--- src/rtl/rom_axi_rd_bridge.sv ---
// rom_axi_rd_bridge
//   AXI4 read-only slave front-end for the 2048 x 32-bit boot ROM (one-cycle
//   registered read). It accepts one read burst at a time and issues one ROM
//   word read per cycle while credit allows. Returned words are buffered in a
//   3-entry FIFO so R-channel backpressure never loses a beat.
//
//   Optional macro ROM_WR_ERR_EN adds AW/W/B ports. Any write is then
//   absorbed and answered with SLVERR; the ROM itself is never written.
//
// Ports
//   CK, RSTn                 clock (shared with ROM), async active-low reset
//   AR*                      read address channel (ARADDR[12:2] = word addr)
//   R*                       read data channel, fed from the FIFO head
//   ROM_CS/ROM_A/ROM_DO      ROM macro port; ROM_DO valid the cycle after CS
//   AW*/W*/B* (macro only)   write channels, always answered with SLVERR
module rom_axi_rd_bridge #(
   parameter int IDW = 8
) (
   input  logic           CK,
   input  logic           RSTn,
   input  logic [IDW-1:0] ARID,
   input  logic [31:0]    ARADDR,
   input  logic [7:0]     ARLEN,
   input  logic [2:0]     ARSIZE,
   input  logic [1:0]     ARBURST,
   input  logic           ARVALID,
   output logic           ARREADY,
   output logic [IDW-1:0] RID,
   output logic [31:0]    RDATA,
   output logic [1:0]     RRESP,
   output logic           RLAST,
   output logic           RVALID,
   input  logic           RREADY,
   output logic           ROM_CS,
   output logic [10:0]    ROM_A,
   input  logic [31:0]    ROM_DO
`ifdef ROM_WR_ERR_EN
   ,
   input  logic [IDW-1:0] AWID,
   input  logic           AWVALID,
   output logic           AWREADY,
   input  logic           WLAST,
   input  logic           WVALID,
   output logic           WREADY,
   output logic [IDW-1:0] BID,
   output logic [1:0]     BRESP,
   output logic           BVALID,
   input  logic           BREADY
`endif
);

   typedef enum logic [1:0] {IDLE, BURST, DRAIN} state_t;

   typedef struct packed {
      logic [31:0] data;
      logic [1:0]  resp;
      logic        last;
   } beat_t;

   localparam logic [1:0] B_FIXED = 2'b00;
   localparam logic [1:0] B_WRAP  = 2'b10;

   state_t          state, state_n;
   logic [IDW-1:0]  id_q;
   logic [10:0]     addr_q, addr_nxt, wrap_mask;
   logic [7:0]      len_q;
   logic [1:0]      burst_q;
   logic            err_q;
   logic [8:0]      cnt_q;        // reads still to issue
   logic            cap_vld_q;    // read issued last cycle, ROM_DO valid now
   logic            cap_last_q;
   logic            ar_hs, ar_err, issue, last_issue, pop, push, credit_ok;
   beat_t           fifo_q [3];
   beat_t           head;
   logic [1:0]      rd_ptr, wr_ptr, occ;

   logic unused_addr;
   assign unused_addr = ^{ARADDR[31:13], ARADDR[1:0]};

   assign ar_hs  = ARVALID && ARREADY;
   assign ar_err = (ARSIZE != 3'b010) || (ARBURST == 2'b11) ||
                   ((ARBURST == B_WRAP) && !(ARLEN inside {8'd1, 8'd3, 8'd7, 8'd15}));

   assign pop  = RVALID && RREADY;
   assign push = cap_vld_q;

   // Count every beat already committed (buffered or in flight) minus the one
   // leaving this cycle, so the FIFO can never overflow under backpressure.
   assign credit_ok  = ({1'b0, occ} + {2'b0, cap_vld_q} - {2'b0, pop}) < 3'd3;
   assign issue      = (state == BURST) && credit_ok;
   assign last_issue = (cnt_q == 9'd1);

   // Error bursts run the same issue pipeline with the ROM kept deselected,
   // which gives them the same latency and beat count as real reads.
   assign ROM_CS = issue && !err_q;
   assign ROM_A  = addr_q;

   assign wrap_mask = {3'b000, len_q};
   always_comb begin
      addr_nxt = addr_q + 11'd1;
      if (burst_q == B_FIXED)
         addr_nxt = addr_q;
      else if (burst_q == B_WRAP)
         addr_nxt = (addr_q & ~wrap_mask) | ((addr_q + 11'd1) & wrap_mask);
   end

   // FSM
   always_ff @(posedge CK or negedge RSTn)
      if (!RSTn) state <= IDLE;
      else       state <= state_n;

   always_comb begin
      state_n = state;
      ARREADY = 1'b0;
      case (state)
         IDLE: begin
            ARREADY = RSTn;
            if (ARVALID && RSTn) state_n = BURST;
         end
         BURST:   if (issue && last_issue) state_n = DRAIN;
         DRAIN:   if (pop && RLAST)        state_n = IDLE;
         default: state_n = IDLE;
      endcase
   end

   // Burst context and issue pipeline
   always_ff @(posedge CK or negedge RSTn)
      if (!RSTn) begin
         id_q       <= '0;
         addr_q     <= '0;
         len_q      <= '0;
         burst_q    <= '0;
         err_q      <= 1'b0;
         cnt_q      <= '0;
         cap_vld_q  <= 1'b0;
         cap_last_q <= 1'b0;
      end else begin
         cap_vld_q  <= issue;
         cap_last_q <= issue && last_issue;
         if (ar_hs) begin
            id_q    <= ARID;
            addr_q  <= ARADDR[12:2];
            len_q   <= ARLEN;
            burst_q <= ARBURST;
            err_q   <= ar_err;
            cnt_q   <= {1'b0, ARLEN} + 9'd1;
         end else if (issue) begin
            cnt_q  <= cnt_q - 9'd1;
            addr_q <= addr_nxt;
         end
      end

   // 3-entry FIFO; ROM_DO is only looked at in the capture cycle
   function automatic logic [1:0] ptr_inc(input logic [1:0] p);
      return (p == 2'd2) ? 2'd0 : p + 2'd1;
   endfunction

   always_ff @(posedge CK or negedge RSTn)
      if (!RSTn) begin
         for (int i = 0; i < 3; i++) fifo_q[i] <= '0;
         rd_ptr <= '0;
         wr_ptr <= '0;
         occ    <= '0;
      end else begin
         if (push) begin
            fifo_q[wr_ptr] <= '{data: err_q ? 32'd0 : ROM_DO,
                               resp: err_q ? 2'b10 : 2'b00,
                               last: cap_last_q};
            wr_ptr <= ptr_inc(wr_ptr);
         end
         if (pop) rd_ptr <= ptr_inc(rd_ptr);
         occ <= occ + {1'b0, push} - {1'b0, pop};
      end

   assign head   = fifo_q[rd_ptr];
   assign RVALID = (occ != 2'd0);
   assign RDATA  = head.data;
   assign RRESP  = head.resp;
   assign RLAST  = head.last;
   assign RID    = id_q;

`ifdef ROM_WR_ERR_EN
   // Write sink: take AW, swallow W up to WLAST, answer SLVERR.
   logic           w_act_q, b_vld_q;
   logic [IDW-1:0] bid_q;

   assign AWREADY = !w_act_q && !b_vld_q;
   assign WREADY  = w_act_q;
   assign BVALID  = b_vld_q;
   assign BID     = bid_q;
   assign BRESP   = 2'b10;

   always_ff @(posedge CK or negedge RSTn)
      if (!RSTn) begin
         w_act_q <= 1'b0;
         b_vld_q <= 1'b0;
         bid_q   <= '0;
      end else begin
         if (AWVALID && AWREADY) begin
            w_act_q <= 1'b1;
            bid_q   <= AWID;
         end
         if (WVALID && WREADY && WLAST) begin
            w_act_q <= 1'b0;
            b_vld_q <= 1'b1;
         end
         if (BVALID && BREADY) b_vld_q <= 1'b0;
      end
`endif

endmodule

--- config.mk ---
export PLATFORM = asap7
export DESIGN_NAME = rom_axi_rd_bridge
export DESIGN_NICKNAME = d
export VERILOG_FILES = /design/src/rtl/rom_axi_rd_bridge.sv
export SDC_FILE = /design/constraint.sdc
export NUM_CORES = 1
export LEC_CHECK = 0
export ABC_AREA = 1
export ABC_CLOCK_PERIOD_IN_PS = 240
export BUFFER_PORTS_ARGS = -buffer_cell BUFx3_ASAP7_75t_R
export CORE_MARGIN = 1
export CORE_UTILIZATION = 56
export CORNER = BC
export CTS_BUF_LIST = BUFx4_ASAP7_75t_R
export DETAILED_ROUTE_END_ITERATION = 7
export GPL_TIMING_DRIVEN = 0
export PLACE_DENSITY_LB_ADDON = 0.1
export SLEW_MARGIN = 20
export SYNTH_ARGS = -nofsm -noshare
export SYNTH_HDL_FRONTEND = slang
export SYNTH_SLANG_ARGS = --single-unit
--- constraint.sdc ---
# times in ps, capacitances in fF
create_clock -name CK -period 240 [get_ports CK]
set_input_delay 12 -clock CK [delete_from_list [all_inputs] [get_ports CK]]
set_output_delay 12 -clock CK [all_outputs]
set_load 2 [all_outputs]
--- asap7_excerpts/config.mk ---
# Some lines of asap7/config.mk
# The design's config.mk overrides what is set with ?=.
export DONT_USE_CELLS          = *x1p*_ASAP7* *xp*_ASAP7*
export DONT_USE_CELLS          += SDF* ICG*
export MIN_ROUTING_LAYER       ?= M2
export MIN_CLK_ROUTING_LAYER   ?= M4
export MAX_ROUTING_LAYER       ?= M7
--- asap7_excerpts/tech.lef ---
# Some lines of asap7/lef/asap7_tech_1x_201209.lef
LAYER M1
  TYPE ROUTING ;
  DIRECTION VERTICAL ;
  PITCH 0.036 ;
  WIDTH 0.018 ;
END M1
LAYER M2
  TYPE ROUTING ;
  DIRECTION HORIZONTAL ;
  WIDTH 0.018 ;
  PITCH 0.045 0.036 ;
END M2
LAYER M3
  TYPE ROUTING ;
  DIRECTION VERTICAL ;
  PITCH 0.036 ;
  WIDTH 0.018 ;
END M3
LAYER M4
  TYPE ROUTING ;
  DIRECTION HORIZONTAL ;
  PITCH 0.048 ;
  WIDTH 0.024 ;
END M4
LAYER M5
  TYPE ROUTING ;
  DIRECTION VERTICAL ;
  PITCH 0.048 ;
  WIDTH 0.024 ;
END M5
LAYER M6
  TYPE ROUTING ;
  DIRECTION HORIZONTAL ;
  PITCH 0.064 ;
  WIDTH 0.032 ;
END M6
LAYER M7
  TYPE ROUTING ;
  DIRECTION VERTICAL ;
  PITCH 0.064 ;
  WIDTH 0.032 ;
  TYPE ROUTING ;
  DIRECTION VERTICAL ;
END M7
# Some lines of asap7/lef/asap7sc7p5t_28_R_1x_220121a.lef
SITE asap7sc7p5t
  CLASS CORE ;
  SIZE 0.054 BY 0.270 ;
END asap7sc7p5t
--- asap7_excerpts/setRC.tcl ---
# Some lines of asap7/setRC.tcl
# kohm/um and fF/um, for estimates until the routed wires are extracted.
set_layer_rc -layer M2 -resistance 4.62311E-02 -capacitance 1.84542E-01
set_layer_rc -layer M3 -resistance 3.63251E-02 -capacitance 1.53955E-01
set_layer_rc -layer M4 -resistance 2.03083E-02 -capacitance 1.89434E-01
set_layer_rc -layer M5 -resistance 1.93005E-02 -capacitance 1.71593E-01
set_layer_rc -layer M6 -resistance 1.18619E-02 -capacitance 1.76146E-01
set_layer_rc -layer M7 -resistance 1.25311E-02 -capacitance 1.47030E-01
set_wire_rc -signal -resistance 3.23151E-02 -capacitance 1.73323E-01
set_wire_rc -clock -resistance 5.13971E-02 -capacitance 1.44549E-01
--- asap7_excerpts/cells.lib ---
/* Excerpt of the cell library that the flow read, with its values unchanged. It holds, for a
   selection of cell families, the type with the most instances after synthesis (run 1). Some cells
   of the worst setup path after synthesis (run 1) are included. Some of that path's arcs have their
   delay table, in full. All files have the units and conditions of the first. Other cells,
   attributes and tables are omitted. */
/* asap7/lib/NLDM/asap7sc7p5t_AO_RVT_FF_nldm_211120.lib.gz */
library (asap7sc7p5t_AO_RVT_FF_nldm_211120) {
  delay_model : table_lookup;
  capacitive_load_unit (1,ff);
  leakage_power_unit : "1pW";
  time_unit : "1ps";
  voltage_unit : "1V";
  nom_temperature : 0;
  nom_voltage : 0.77;
  operating_conditions (PVT_0P77V_0C) {
    process : 1;
    temperature : 0;
    voltage : 0.77;
  }
  cell (AO21x1_ASAP7_75t_R) {
    area : 0.08748;
    leakage_power () {
      value : 82.0151;
    }
    pin (Y) {
      direction : output;
      function : "(A1 * A2) + (B)";
      max_capacitance : 46.08;
    }
    pin (A1) {
      direction : input;
      capacitance : 0.620008;
    }
    pin (A2) {
      direction : input;
      capacitance : 0.634173;
    }
    pin (B) {
      direction : input;
      capacitance : 0.634463;
    }
  }
}
/* asap7/lib/NLDM/asap7sc7p5t_INVBUF_RVT_FF_nldm_220122.lib.gz */
library (asap7sc7p5t_INVBUF_RVT_FF_nldm_211120) {
  lu_table_template (delay_template_7x7_x1) {
    variable_1 : input_net_transition;
    variable_2 : total_output_net_capacitance;
  }
  cell (BUFx2_ASAP7_75t_R) {
    area : 0.0729;
    leakage_power () {
      value : 86.9786;
    }
    pin (Y) {
      direction : output;
      function : "A";
      max_capacitance : 92.16;
      timing () {
        related_pin : "A";
        timing_sense : positive_unate;
        timing_type : combinational;
        cell_rise (delay_template_7x7_x1) {
          index_1 ("5, 10, 20, 40, 80, 160, 320");
          index_2 ("1.44, 2.88, 5.76, 11.52, 23.04, 46.08, 92.16");
          values ( \
            "12.833, 15.1458, 19.2469, 27.0069, 42.2618, 72.6543, 133.354", \
            "14.375, 16.6819, 20.7855, 28.5441, 43.7948, 74.1835, 134.892", \
            "17.1077, 19.4002, 23.4934, 31.2509, 46.5124, 76.8973, 137.61", \
            "20.8177, 23.184, 27.2907, 35.1222, 50.3904, 80.7705, 141.482", \
            "25.6039, 28.1015, 32.3042, 40.0777, 55.4388, 85.8452, 146.558", \
            "31.6728, 34.398, 38.8072, 46.5747, 61.8341, 92.0182, 152.527", \
            "38.4882, 41.6179, 46.4592, 54.3858, 69.8277, 100.137, 160.306" \
          );
        }
      }
    }
    pin (A) {
      direction : input;
      capacitance : 0.577042;
    }
  }
  cell (INVx1_ASAP7_75t_R) {
    area : 0.04374;
    leakage_power () {
      value : 32.6162;
    }
    pin (Y) {
      direction : output;
      function : "!A";
      max_capacitance : 46.08;
    }
    pin (A) {
      direction : input;
      capacitance : 0.683716;
    }
  }
}
/* asap7/lib/NLDM/asap7sc7p5t_SIMPLE_RVT_FF_nldm_211120.lib.gz */
library (asap7sc7p5t_SIMPLE_RVT_FF_nldm_250407) {
  lu_table_template (delay_template_7x7) {
    variable_1 : input_net_transition;
    variable_2 : total_output_net_capacitance;
  }
  cell (AND3x1_ASAP7_75t_R) {
    area : 0.08748;
    cell_leakage_power : 64.4823;
    leakage_power () {
      value : 64.4823;
    }
    pin (Y) {
      direction : output;
      function : "(A * B * C)";
      max_capacitance : 46.08;
    }
    pin (A) {
      direction : input;
      capacitance : 0.653322;
    }
    pin (B) {
      direction : input;
      capacitance : 0.612447;
    }
    pin (C) {
      direction : input;
      capacitance : 0.645417;
    }
  }
  cell (NOR2x2_ASAP7_75t_R) {
    area : 0.1458;
    pin (Y) {
      direction : output;
      function : "(!A * !B)";
      max_capacitance : 92.16;
      timing () {
        related_pin : "A";
        timing_sense : negative_unate;
        timing_type : combinational;
        cell_fall (delay_template_7x7) {
          index_1 ("5, 10, 20, 40, 80, 160, 320");
          index_2 ("1.44, 2.88, 5.76, 11.52, 23.04, 46.08, 92.16");
          values ( \
            "6.93264, 8.73211, 12.1946, 18.9811, 32.4361, 59.2911, 112.931", \
            "8.44666, 10.2645, 13.7471, 20.5541, 34.041, 60.8854, 114.546", \
            "10.7156, 13.02, 16.8879, 23.7455, 37.2477, 64.1424, 117.774", \
            "13.7775, 16.8085, 21.8272, 29.9906, 43.7167, 70.5953, 124.258", \
            "17.9366, 21.8517, 28.4557, 39.1611, 55.9979, 83.5882, 137.283", \
            "23.6692, 28.6913, 37.2894, 51.4539, 73.5418, 107.884, 163.325", \
            "31.7071, 38.2692, 49.5177, 67.7089, 96.9505, 142.348, 211.687" \
          );
        }
      }
    }
    pin (A) {
      direction : input;
      capacitance : 2.10831;
    }
    pin (B) {
      direction : input;
      capacitance : 2.22658;
    }
  }
}
/* asap7/lib/NLDM/asap7sc7p5t_SEQ_RVT_FF_nldm_220123.lib */
library (asap7sc7p5t_SEQ_RVT_FF_nldm_220123) {
  cell (DFFASRHQNx1_ASAP7_75t_R) {
    area : 0.37908;
    leakage_power () {
      value : 190.671;
    }
    pin (QN) {
      direction : output;
      function : "IQN";
      max_capacitance : 46.08;
    }
    pin (CLK) {
      direction : input;
      capacitance : 0.503152;
    }
    pin (D) {
      direction : input;
      capacitance : 0.623429;
    }
    pin (RESETN) {
      direction : input;
      capacitance : 0.802909;
    }
    pin (SETN) {
      direction : input;
      capacitance : 1.16446;
    }
    ff (IQN,IQNN) {
      clear : "!SETN";
      clocked_on : "CLK";
      next_state : "!D";
      preset : "!RESETN";
    }
  }
}
# [Cells and area after synthesis (run 1), for the excerpt's cell types]
[synth_cells_by_type] cell_type="INVx1" n=153 area_um2=6.692
[synth_cells_by_type] cell_type="DFFASRHQNx1" n=151 area_um2=57.241
[synth_cells_by_type] cell_type="AND3x1" n=136 area_um2=11.897
[synth_cells_by_type] cell_type="AO21x1" n=135 area_um2=11.810
[synth_cells_by_type] cell_type="BUFx2" n=54 area_um2=3.937
[synth_cells_by_type] cell_type="NOR2x2" n=2 area_um2=0.292
[synth_cells_by_type] cell_type="other types (24)" n=253 area_um2=27.760
[synth_cells_by_type] cell_type="total" n=884 area_um2=119.629

# [Cell delays on the worst setup path before layout (run 1)]
# OpenSTA, ideal clock, no wires.
[synth_path_start] path_kind="register to register" launch_clk_at_ps=0.0
[synth_arcs] cell_type="DFFASRHQNx1" pins="CLK->QN" edge_in_out="rise->fall" in_slew_ps=0.0 load_cap_fF=4.58 arc_delay_ps=50.9 t_out_ps=50.9
[synth_arcs] cell_type="NAND2x2" pins="B->Y" edge_in_out="fall->rise" in_slew_ps=34.9 load_cap_fF=2.04 arc_delay_ps=14.0 t_out_ps=64.9
[synth_arcs] cell_type="NOR2x2" pins="A->Y" edge_in_out="rise->fall" in_slew_ps=17.1 load_cap_fF=8.82 arc_delay_ps=19.6 t_out_ps=84.6
[synth_arcs] cell_type="INVx4" pins="A->Y" edge_in_out="fall->rise" in_slew_ps=27.5 load_cap_fF=9.21 arc_delay_ps=15.9 t_out_ps=100.4
[synth_arcs] cell_type="BUFx2" pins="A->Y" edge_in_out="rise->rise" in_slew_ps=20.2 load_cap_fF=9.89 arc_delay_ps=29.1 t_out_ps=129.5
[synth_arcs] cell_type="BUFx2" pins="A->Y" edge_in_out="rise->rise" in_slew_ps=32.2 load_cap_fF=9.61 arc_delay_ps=31.0 t_out_ps=160.6
[synth_arcs] cell_type="OAI21x1" pins="B->Y" edge_in_out="rise->fall" in_slew_ps=31.6 load_cap_fF=1.09 arc_delay_ps=12.3 t_out_ps=172.9
[synth_arcs] cell_type="AOI21x1" pins="A2->Y" edge_in_out="fall->rise" in_slew_ps=14.8 load_cap_fF=0.62 arc_delay_ps=9.3 t_out_ps=182.2
[synth_path_end] arrival_time_ps=182.2 t_required_ps=224.8 path_slack_ps=42.6

==> flow_summary.toml, run 1 <==
[grt]
gr-total-overflow = 0
grt_first_pass_wirelength_mm = 4.46
grt_use_total = 0.122
grt_pass1_vias = 9284
grt_max_degree = 63

[die]
dieArea_um2 = 276
ios = 146
rows = 53
fp.dieW_um = 16.6
core_um2 = 209
start_util = 0.573
die_y_um = 16.6

[drt]
drcViolationCount = 0
num_vias = 9858
avgRoutedWirePerCell_um = 1.89
viasPerCell = 6.75
wirelength_mm = 2.76
drtIter0Drc = 262
drt-pass1-iter-count = 4
drtAntennaViolNets = 0

[setup_path]
startpoint_type = "flip-flop"
crit_fanout = 10
cp_slowest_cell = "DFFASRHQNx1"
cpMostUsedCell = "BUFx2"
crit_type = "reg2reg"
cp.buffers_inverters = 4
slowest_delay_ps = 56
crit_chain = "NAND2x2 > NOR2x2 > INVx4 > BUFx2 > BUFx3 > OA21x2 > BUFx2"
cp.arrival_ps = 273
crit_required_ps = 282
cp-end-kind = "flip-flop"
crit_family = "buffers and inverters"

[placement]
io_buffer_count = 123
pre_cts_ws_ps = 4.42
gp_routability_congestion = 0.564
placed_area_um2 = 141
place_hpwl_mm = 1.86

[power]
power.internal_mw = 2.32
switching_share = 0.446
p_sw_mw = 1.87
peakVddDrop_uv = 8740
p_leak_nw = 80.5
power.share.clock = 0.138
p_per_area_nw_per_um2 = 26900
power_frac_comb = 0.550
seqPwrFrac = 0.312

[timing]
maxClockFrequency_mhz = 4340
fin_ws_ps = 9.38
hold_viol_final = 0
post-route-period-util = 0.961
setup_viol = 0
drv_slew = 0
relSlewSlack = 0.682
skew_ps = 5.07
period_minus_slack_ps = 231
worstMarginPinSlew_ps = 102
rsz0062_at_grt = "false"

[clock_tree]
h-tree-depth = 4
clk_pin_slew_worst_paths_ps = 21
clk_path_buf_depth = 2
clk_latency_ps = 57
cts.sinks = 151
cts-root-buf = "BUFx4"
cts_buffers = 17
cts_tree = "built"

[final_layout]
final_cell_mix = "BUFx2, INVx1, DFFASRHQNx1, TIEHIx1, AND3x1"
drive_gt1_frac = 0.322
syn2layout_area_growth_pct = 30.4
design_area_um2 = 156
layout_commonest_cell = "BUFx2"
num-fill-cells = 1084
n_antenna_cell = 0
nNetsFinal = 1432

[yosys]
synth_xor_area_frac = 0.0147
synthCells = 884
ys_types = 30
syn_area_um2 = 120
synth-compound-area-share = 0.199
yosys.area_share.simple = 0.213
synth-seq-cells = 151
synth.avg_cell_area_um2 = 0.135
synthAdderAreaFrac = 0
synth_comb_area_leader = "simple AND/OR/NAND/NOR gates"
yosys_warnings = 1
ys_seq_area_frac = 0.478

[min_path]
hold_class = "in2reg"

[flow_run]
drv_cap = 0

[run_status]
status = "finished clean"
-- power groups by stage --
stage               Clock, mW  Sequential [mW]  Combinational [mW]
detailed placement          0             1.33                2.15
global placement            0             1.33                2.13
CTS                     0.582             1.31                2.28
floorplan                   0             1.31                1.71
finish                  0.577             1.31                2.31
global route            0.607             1.32                2.40
-- final cells by class --
type	count	area [µm²]	share of cell area
plain buffers	55	4.10	0.0263
clock buffers	19	1.94	0.0124
clock inverters	12	1.18	0.00757
multi-input cells	516	51.2	0.328
well taps	106	3.09	0.0198
repair buffers	290	23.5	0.150
flip-flops and latches	151	57.2	0.367
inverters	160	7.13	0.0457
tie cells	152	6.65	0.0426
-- tightest hold or removal path, stage by stage --
cell,delay [ps]
BUFx2,11
BUFx3,11
BUFx2,14
AND3x1,12
AO21x1,12
-- layer usage --
metal  vias up  part of all wire  track usage  wire (µm)
M1        3673                 -            -          -
M2        5274              0.34        0.284        929
M3         812              0.50        0.254       1390
M4          99              0.13       0.0263        345
M5           0             0.033       0.0338         90
M6           0                 0            0          0
M7           -                 0            0          0
-- sequential cells by signal, summed over array words and instances (netlist names), 2 cells and up --
| signal | count |
|---|---|
| state | 2 |
| occ | 2 |
| wr_ptr | 2 |
| burst_q | 2 |
| rd_ptr | 2 |
| RID | 8 |
| ROM_A | 11 |
| cnt_q | 9 |
| fifo_q | 102 |
| len_q | 8 |
-- what timing repair did --
item,4_1_cts,5_1_grt
gates cloned,0,0
hold buffers,158,5
gates resized for setup,1,2
setup buffers,1,1
setup endpoints to repair,30,2
endpoints found under the hold margin,180,9
-- logic make-up after synthesis --
kind of cell,Yosys count
other cells,2
simple gates,275
xor+xnor,11
compound gates,230
buf+inv,215
flops,151
-- path summary, 6_finish.rpt --
path	startpoint	to	slack, ps	cells past startpoint
max	state[1]	len_q[1]	9	7
min	ROM_DO[17]	fifo_q[55]	2	5
max reg2reg	state[1]	len_q[1]	9	7
min reg2reg	cnt_q[3]	cnt_q[3]	46	1
max in group asynchronous	RSTn	fifo_q[90]	159	6
min in group asynchronous	RSTn	ROM_A[6]	7	5
-- metrics by stage --
stage               hold WS, ps  total power, mW  instances  setup TNS, ps  utilization
floorplan                 -4.90             3.02       1034              0            -
global placement           25.8             3.46       1263          -3968        0.671
global route              0.267             4.33       1461              0        0.748
detailed placement         21.8             3.48       1265              0        0.674
CTS                      0.0367             4.17       1455              0        0.745
finish                     1.94             4.19       1461              0        0.748
-- synthesized netlist by cell type (all sizes together) --
library cell,n,area share
INV,160,0.060
DFFASRHQN,151,0.48
AND3,136,0.099
AO21,135,0.099
BUF,55,0.034
NOR2,54,0.040
NAND2,47,0.037
AO221,33,0.040
OAI21,23,0.022
AOI21,19,0.019
AND2,17,0.012
OA21,14,0.012
NAND3,10,0.013
XOR2,9,0.012
AOI22,4,0.0049
NOR3,3,0.0040
OR2,3,0.0022
AND4,2,0.0017
OAI22,2,0.0024
XNOR2,2,0.0027
AND5,1,0.00098
OR3,1,0.00073
OR5,1,0.00098
TIEHI,1,0.00037
TIELO,1,0.00037
Power figures use the tool's default switching activity.
==> inputs of run 2 (changes only) <==
--- a/config.mk
+++ b/config.mk
@@ -5,7 +5,6 @@
 export SDC_FILE = /design/constraint.sdc
 export NUM_CORES = 1
 export LEC_CHECK = 0
-export ABC_AREA = 1
 export ABC_CLOCK_PERIOD_IN_PS = 240
 export BUFFER_PORTS_ARGS = -buffer_cell BUFx3_ASAP7_75t_R
 export CORE_MARGIN = 1
==> run 2 against run 1 <==
  * Register-to-register slack improved by 6 ps
  * Global-route usage rose by 0.30 points
  * Wire length rose by 0.15%
  * Utilization rose by 0.68 points
  * Highest routed layer unchanged
  * Clock-buffer cell count did not move
  * Synthesized area fell by 3.2%
  * Critical path depth fell by 1
  * Synthesized cell count fell by 7.6%
  * Total power rose by 31%
  * Flip-flop and latch count did not move
  * Die area fell by 2.9%
==> flow_summary.toml, run 2 <==
[placement]
pre_cts_ws_ps = -37.8
place_hpwl_mm = 1.79
dp.cells = 1194
placed_area_um2 = 137
gp_routability_congestion = 0.550
io_buffer_count = 121

[drt]
drtAntennaViolNets = 0
viasPerCell = 6.85
drcViolationCount = 0
dr_wl_m4_um = 341
drtIter0Drc = 250
drt-pass1-iter-count = 4
wirelength_mm = 2.76
wl_m3_mm = 1.48
num_vias = 9538
avgRoutedWirePerCell_um = 1.98
drt-m2-wl_um = 840

[timing]
rsz0062_at_grt = "true"
setup_tns_ps = 0
fin_ws_ps = 7.06
worstMarginPinSlew_ps = 188
period_minus_slack_ps = 233
holdWs_ps = 3.26
drv_slew = 0
skew_ps = 4.97
post-route-period-util = 0.971
maxClockFrequency_mhz = 4290
relSlewSlack = 0.414
setup_viol = 0
hold_viol_final = 0

[power]
power.total_mw = 5.49
peakVddDrop_uv = 9580
p_leak_nw = 75.6
p_per_area_nw_per_um2 = 36200

[grt]
gr-total-overflow = 0
grt_first_pass_wirelength_mm = 4.32
grt_pass1_vias = 8844
grt_use_total = 0.125
grt_max_degree = 55

[setup_path]
r2r-start = "state[1]"
ff2ff_path_depth = 7
crit_fanout = 10
crit_required_ps = 228
cp-end-kind = "output port"
crit_type = "reg2out"
rr_endpoint = "len_q[7]"
reg2reg_slack_ps = 15
startpoint_type = "flip-flop"
cp.arrival_ps = 221

[yosys]
synth.top_cell.area_share = 0.495
synth-compound-area-share = 0.184
synthArstFlopShare = 1.00
synth_xor_area_frac = 0.0225
yosys.area.top_type = "DFFASRHQNx1"
synth.avg_cell_area_um2 = 0.142
ys_seq_area_frac = 0.495
yosys_warnings = 1
ys_types = 35
syn_area_um2 = 116
synth_flop_cell = "DFFASRHQNx1"
synth-seq-cells = 151
synthMostInstantiatedCell = "DFFASRHQNx1"
synth.area.top_cells = "DFFASRHQNx1, AO21x1, NOR2x1"
synth_comb_area_leader = "simple AND/OR/NAND/NOR gates"
yosys-top-cells-count = "DFFASRHQNx1, AO21x1, NOR2x1, NAND2x1, INVx1"
synthCells = 817
synthAdderAreaFrac = 0.00113
yosys.area_share.simple = 0.226

[flow_run]
drv_cap = 0

[die]
rows = 52
start_util = 0.576
fp.dieW_um = 16.4
core_um2 = 201
dieArea_um2 = 268
die_y_um = 16.4
ios = 146

[final_layout]
nNetsFinal = 1366
finish.utilization = 0.755
largest_reg_flops = 102
fin_cells = 1392
syn2layout_area_growth_pct = 31.0
design_area_um2 = 152
n_antenna_cell = 0
layout_commonest_cell = "BUFx2"
drive_gt1_frac = 0.361
regMostFlops = "fifo_q"
final_cell_mix = "BUFx2, DFFASRHQNx1, TIEHIx1"

[clock_tree]
cts.sinks = 151
cts_buffers = 17
clk_path_buf_depth = 2
clk_latency_ps = 57
clk_pin_slew_worst_paths_ps = 19
h-tree-depth = 4
cts_tree = "built"
cts-root-buf = "BUFx4"

[min_path]
hp-start = "ROM_DO[22]"
hold_class = "in2reg"
hold_end = "fifo_q[95]"
min_path_cells = 5

[run_status]
status = "finished clean"
run 2: kinds of logic (layout without fill, tap and decap cells):
family	Yosys count	after routing
xor+xnor	16	16
other cells	2	152
compound gates	217	217
simple gates	291	291
buf+inv	139	460
fa+ha+maj	1	1
flops	151	151
run 2: final cells by class:
type,instances,area [µm²]
Buffer,60,4.84
Tap cell,104,3.03
Timing Repair Buffer,292,23.6
Clock buffer,19,1.94
Clock inverter,11,0.744
Tie cell,152,6.65
Sequential cell,151,57.2
Multi-Input combinational cell,525,50.1
Fill cell,1035,49.3
Inverter,78,3.46
run 2: report_power, final:
part / switching (mW) / internal (mW)
Combinational: 1.49 / 1.52
Clock: 0.334 / 0.207
Sequential: 0.398 / 1.55
Total: 2.22 / 3.27
run 2: worst max-delay path by stage:
stage,from,end,slack [ps],cells after the start
after floorplan,occ[0],cnt_q[6],46,8
after global placement,RSTn,cnt_q[0],-102,7
after detailed placement,RSTn,cnt_q[0],-38,8
after CTS,rd_ptr[1],RDATA[0],1,6
after global routing,rd_ptr[1],RDATA[0],-0.2,6
final,rd_ptr[1],RDATA[29],7,6
run 2: worst max-delay path, cell delays in order (launching register included):
cell	delay [ps]
DFFASRHQNx1	40
BUFx3	21
INVx2	13
AND2x2	22
BUFx2	23
AO32x1	28
BUFx3	15
run 2: repair_timing:
action                     in CTS  in global routing
hold endpoints to repair      194                  8
hold buffers                  157                  9
gates resized for setup         3                  2
setup endpoints to repair      33                 31
setup buffers                   2                  1
run 2: routing by layer:
metal	track usage	share of wire
M2	0.274	0.30
M3	0.275	0.53
M4	0.0313	0.12
M5	0.0305	0.036
M6	0	0
M7	0	0
==> inputs of run 3 (changes only) <==
--- a/config.mk
+++ b/config.mk
@@ -5,6 +5,7 @@
 export SDC_FILE = /design/constraint.sdc
 export NUM_CORES = 1
 export LEC_CHECK = 0
+export ABC_AREA = 1
 export ABC_CLOCK_PERIOD_IN_PS = 240
 export BUFFER_PORTS_ARGS = -buffer_cell BUFx3_ASAP7_75t_R
 export CORE_MARGIN = 1
@@ -14,6 +15,7 @@
 export DETAILED_ROUTE_END_ITERATION = 7
 export GPL_TIMING_DRIVEN = 0
 export PLACE_DENSITY_LB_ADDON = 0.1
+export RECOVER_POWER = 25
 export SLEW_MARGIN = 20
 export SYNTH_ARGS = -nofsm -noshare
 export SYNTH_HDL_FRONTEND = slang
==> run 3 against run 2 <==
  * Fmax up 1.0%
  * Via count rose by 3.4%
  * Critical path depth increased by 1
  * Wire length decreased by 0.14%
  * Global-route usage shrank 0.30 points
  * Sequential share of layout area is 1.0 points lower
  * Non-clock buffer count decreased by 7
  * Combinational power shrank 24%
  * Sequential power is 32% lower
  * First-iteration DRC count is 7.6% higher
  * Critical path type is now reg2reg
==> flow_summary.toml, run 3 (synthesized netlist as in run 1, its figures left out) <==
[grt]
gr-total-overflow = 0
grt_max_degree = 63
grt_first_pass_wirelength_mm = 4.46
grt_pass1_vias = 9284
grt_use_total = 0.122

[power]
p_per_area_nw_per_um2 = 26900
power.total_mw = 4.19
peakVddDrop_uv = 8740
p_leak_nw = 80.2

[drt]
num_vias = 9858
drtAntennaViolNets = 0
drt-m2-wl_um = 929
viasPerCell = 6.75
drt-pass1-iter-count = 4
wl_m3_mm = 1.39
wirelength_mm = 2.76
drcViolationCount = 0
avgRoutedWirePerCell_um = 1.89
dr_wl_m4_um = 345
drtIter0Drc = 269

[timing]
drv_slew = 0
worstMarginPinSlew_ps = 217
post-route-period-util = 0.961
holdWs_ps = 1.94
period_minus_slack_ps = 231
skew_ps = 5.07
hold_viol_final = 0
setup_viol = 0
maxClockFrequency_mhz = 4340
rsz0062_at_grt = "false"
relSlewSlack = 0.322

[clock_tree]
cts_buffers = 17
h-tree-depth = 4
clk_path_buf_depth = 2
clk_latency_ps = 57
cts.sinks = 151
clk_pin_slew_worst_paths_ps = 21
cts_tree = "built"
cts-root-buf = "BUFx4"

[final_layout]
regMostFlops = "fifo_q"
n_antenna_cell = 0
syn2layout_area_growth_pct = 30.2
largest_reg_flops = 102
drive_gt1_frac = 0.322
layout_commonest_cell = "BUFx2"
final_cell_mix = "BUFx2, INVx1, DFFASRHQNx1, TIEHIx1, AND3x1"
nNetsFinal = 1432
design_area_um2 = 156
num-fill-cells = 1087

[setup_path]
cp-end-kind = "flip-flop"
startpoint = "state[1]"
cp.arrival_ps = 273
crit_fanout = 10
reg2reg_slack_ps = 9
crit_type = "reg2reg"
ff2ff_path_depth = 7
rr_endpoint = "len_q[1]"
crit_required_ps = 282
startpoint_type = "flip-flop"
r2r-start = "state[1]"

[run_status]
status = "finished clean"

[min_path]
hold_end = "fifo_q[55]"
hold_class = "in2reg"
hp-start = "ROM_DO[17]"
min_path_cells = 5

[die]
fp.dieW_um = 16.6
rows = 53
core_um2 = 209
start_util = 0.573
ios = 146
dieArea_um2 = 276
die_y_um = 16.6

[placement]
io_buffer_count = 123
gp_routability_congestion = 0.564
place_hpwl_mm = 1.86
placed_area_um2 = 141

[flow_run]
drv_cap = 0
==> run 3: worst max path at each step <==
stage,to,slack (ps),cells past startpoint
floorplan,cnt_q[8],43,7
global placement,ROM_A[5],-121,8
detailed placement,ROM_A[5],4,8
CTS,len_q[1],3,7
global route,RDATA[1],0.3,5
finish,len_q[1],9,7
==> run 3: per-layer routing <==
| metal | vias to the layer above | part of all wire | track usage |
|---|---|---|---|
| M7 | - | 0 | 0 |
| M6 | 0 | 0 | 0 |
| M5 | 0 | 0.033 | 0.0338 |
| M4 | 99 | 0.13 | 0.0263 |
| M3 | 812 | 0.50 | 0.254 |
| M2 | 5274 | 0.34 | 0.284 |
| M1 | 3673 | - | - |
==> run 3: worst max-delay path, cell delays in order, from the launching register on <==
cell,delay [ps]
DFFASRHQNx1,56
NAND2x2,17
NOR2x2,23
INVx4,19
BUFx2,33
BUFx3,30
OA21x2,20
BUFx2,12
==> run 3: final cells by class <==
cell class | count | area (µm²) | area share
sequential | 151 | 57.2 | 0.368
multi-input combinational | 516 | 51.2 | 0.329
timing repair buffer | 290 | 23.2 | 0.149
inverter | 160 | 7.13 | 0.0458
tie | 152 | 6.65 | 0.0427
buffer | 55 | 4.10 | 0.0263
tap | 106 | 3.09 | 0.0198
clock buffer | 19 | 1.94 | 0.0124
clock inverter | 12 | 1.18 | 0.00758
==> run 3: report_power, final <==
part           switching (mW)  total (mW)  internal [mW]  leakage, nW
Clock                   0.360       0.577          0.217         2.14
Sequential              0.180        1.31           1.13         15.9
Combinational            1.33        2.30          0.975         62.1
==> run 3: through the flow <==
step | setup slack [ps] | util | setup TNS (ps) | instances
3_3_place_gp | -121 | 0.671 | -3968 | 1263
6_report | 9.38 | 0.747 | 0 | 1461
3_5_place_dp | 4.42 | 0.674 | 0 | 1265
5_1_grt | 0.288 | 0.747 | 0 | 1461
2_1_floorplan | 42.6 | - | 0 | 1034
4_1_cts | 3.13 | 0.745 | 0 | 1455
==> run 3: repair_timing <==
item                       in CTS  in global routing
setup buffers                   1                  1
gates resized for setup         1                  2
setup endpoints to repair      30                  2
hold buffers                  158                  5
hold endpoints to repair      180                  9
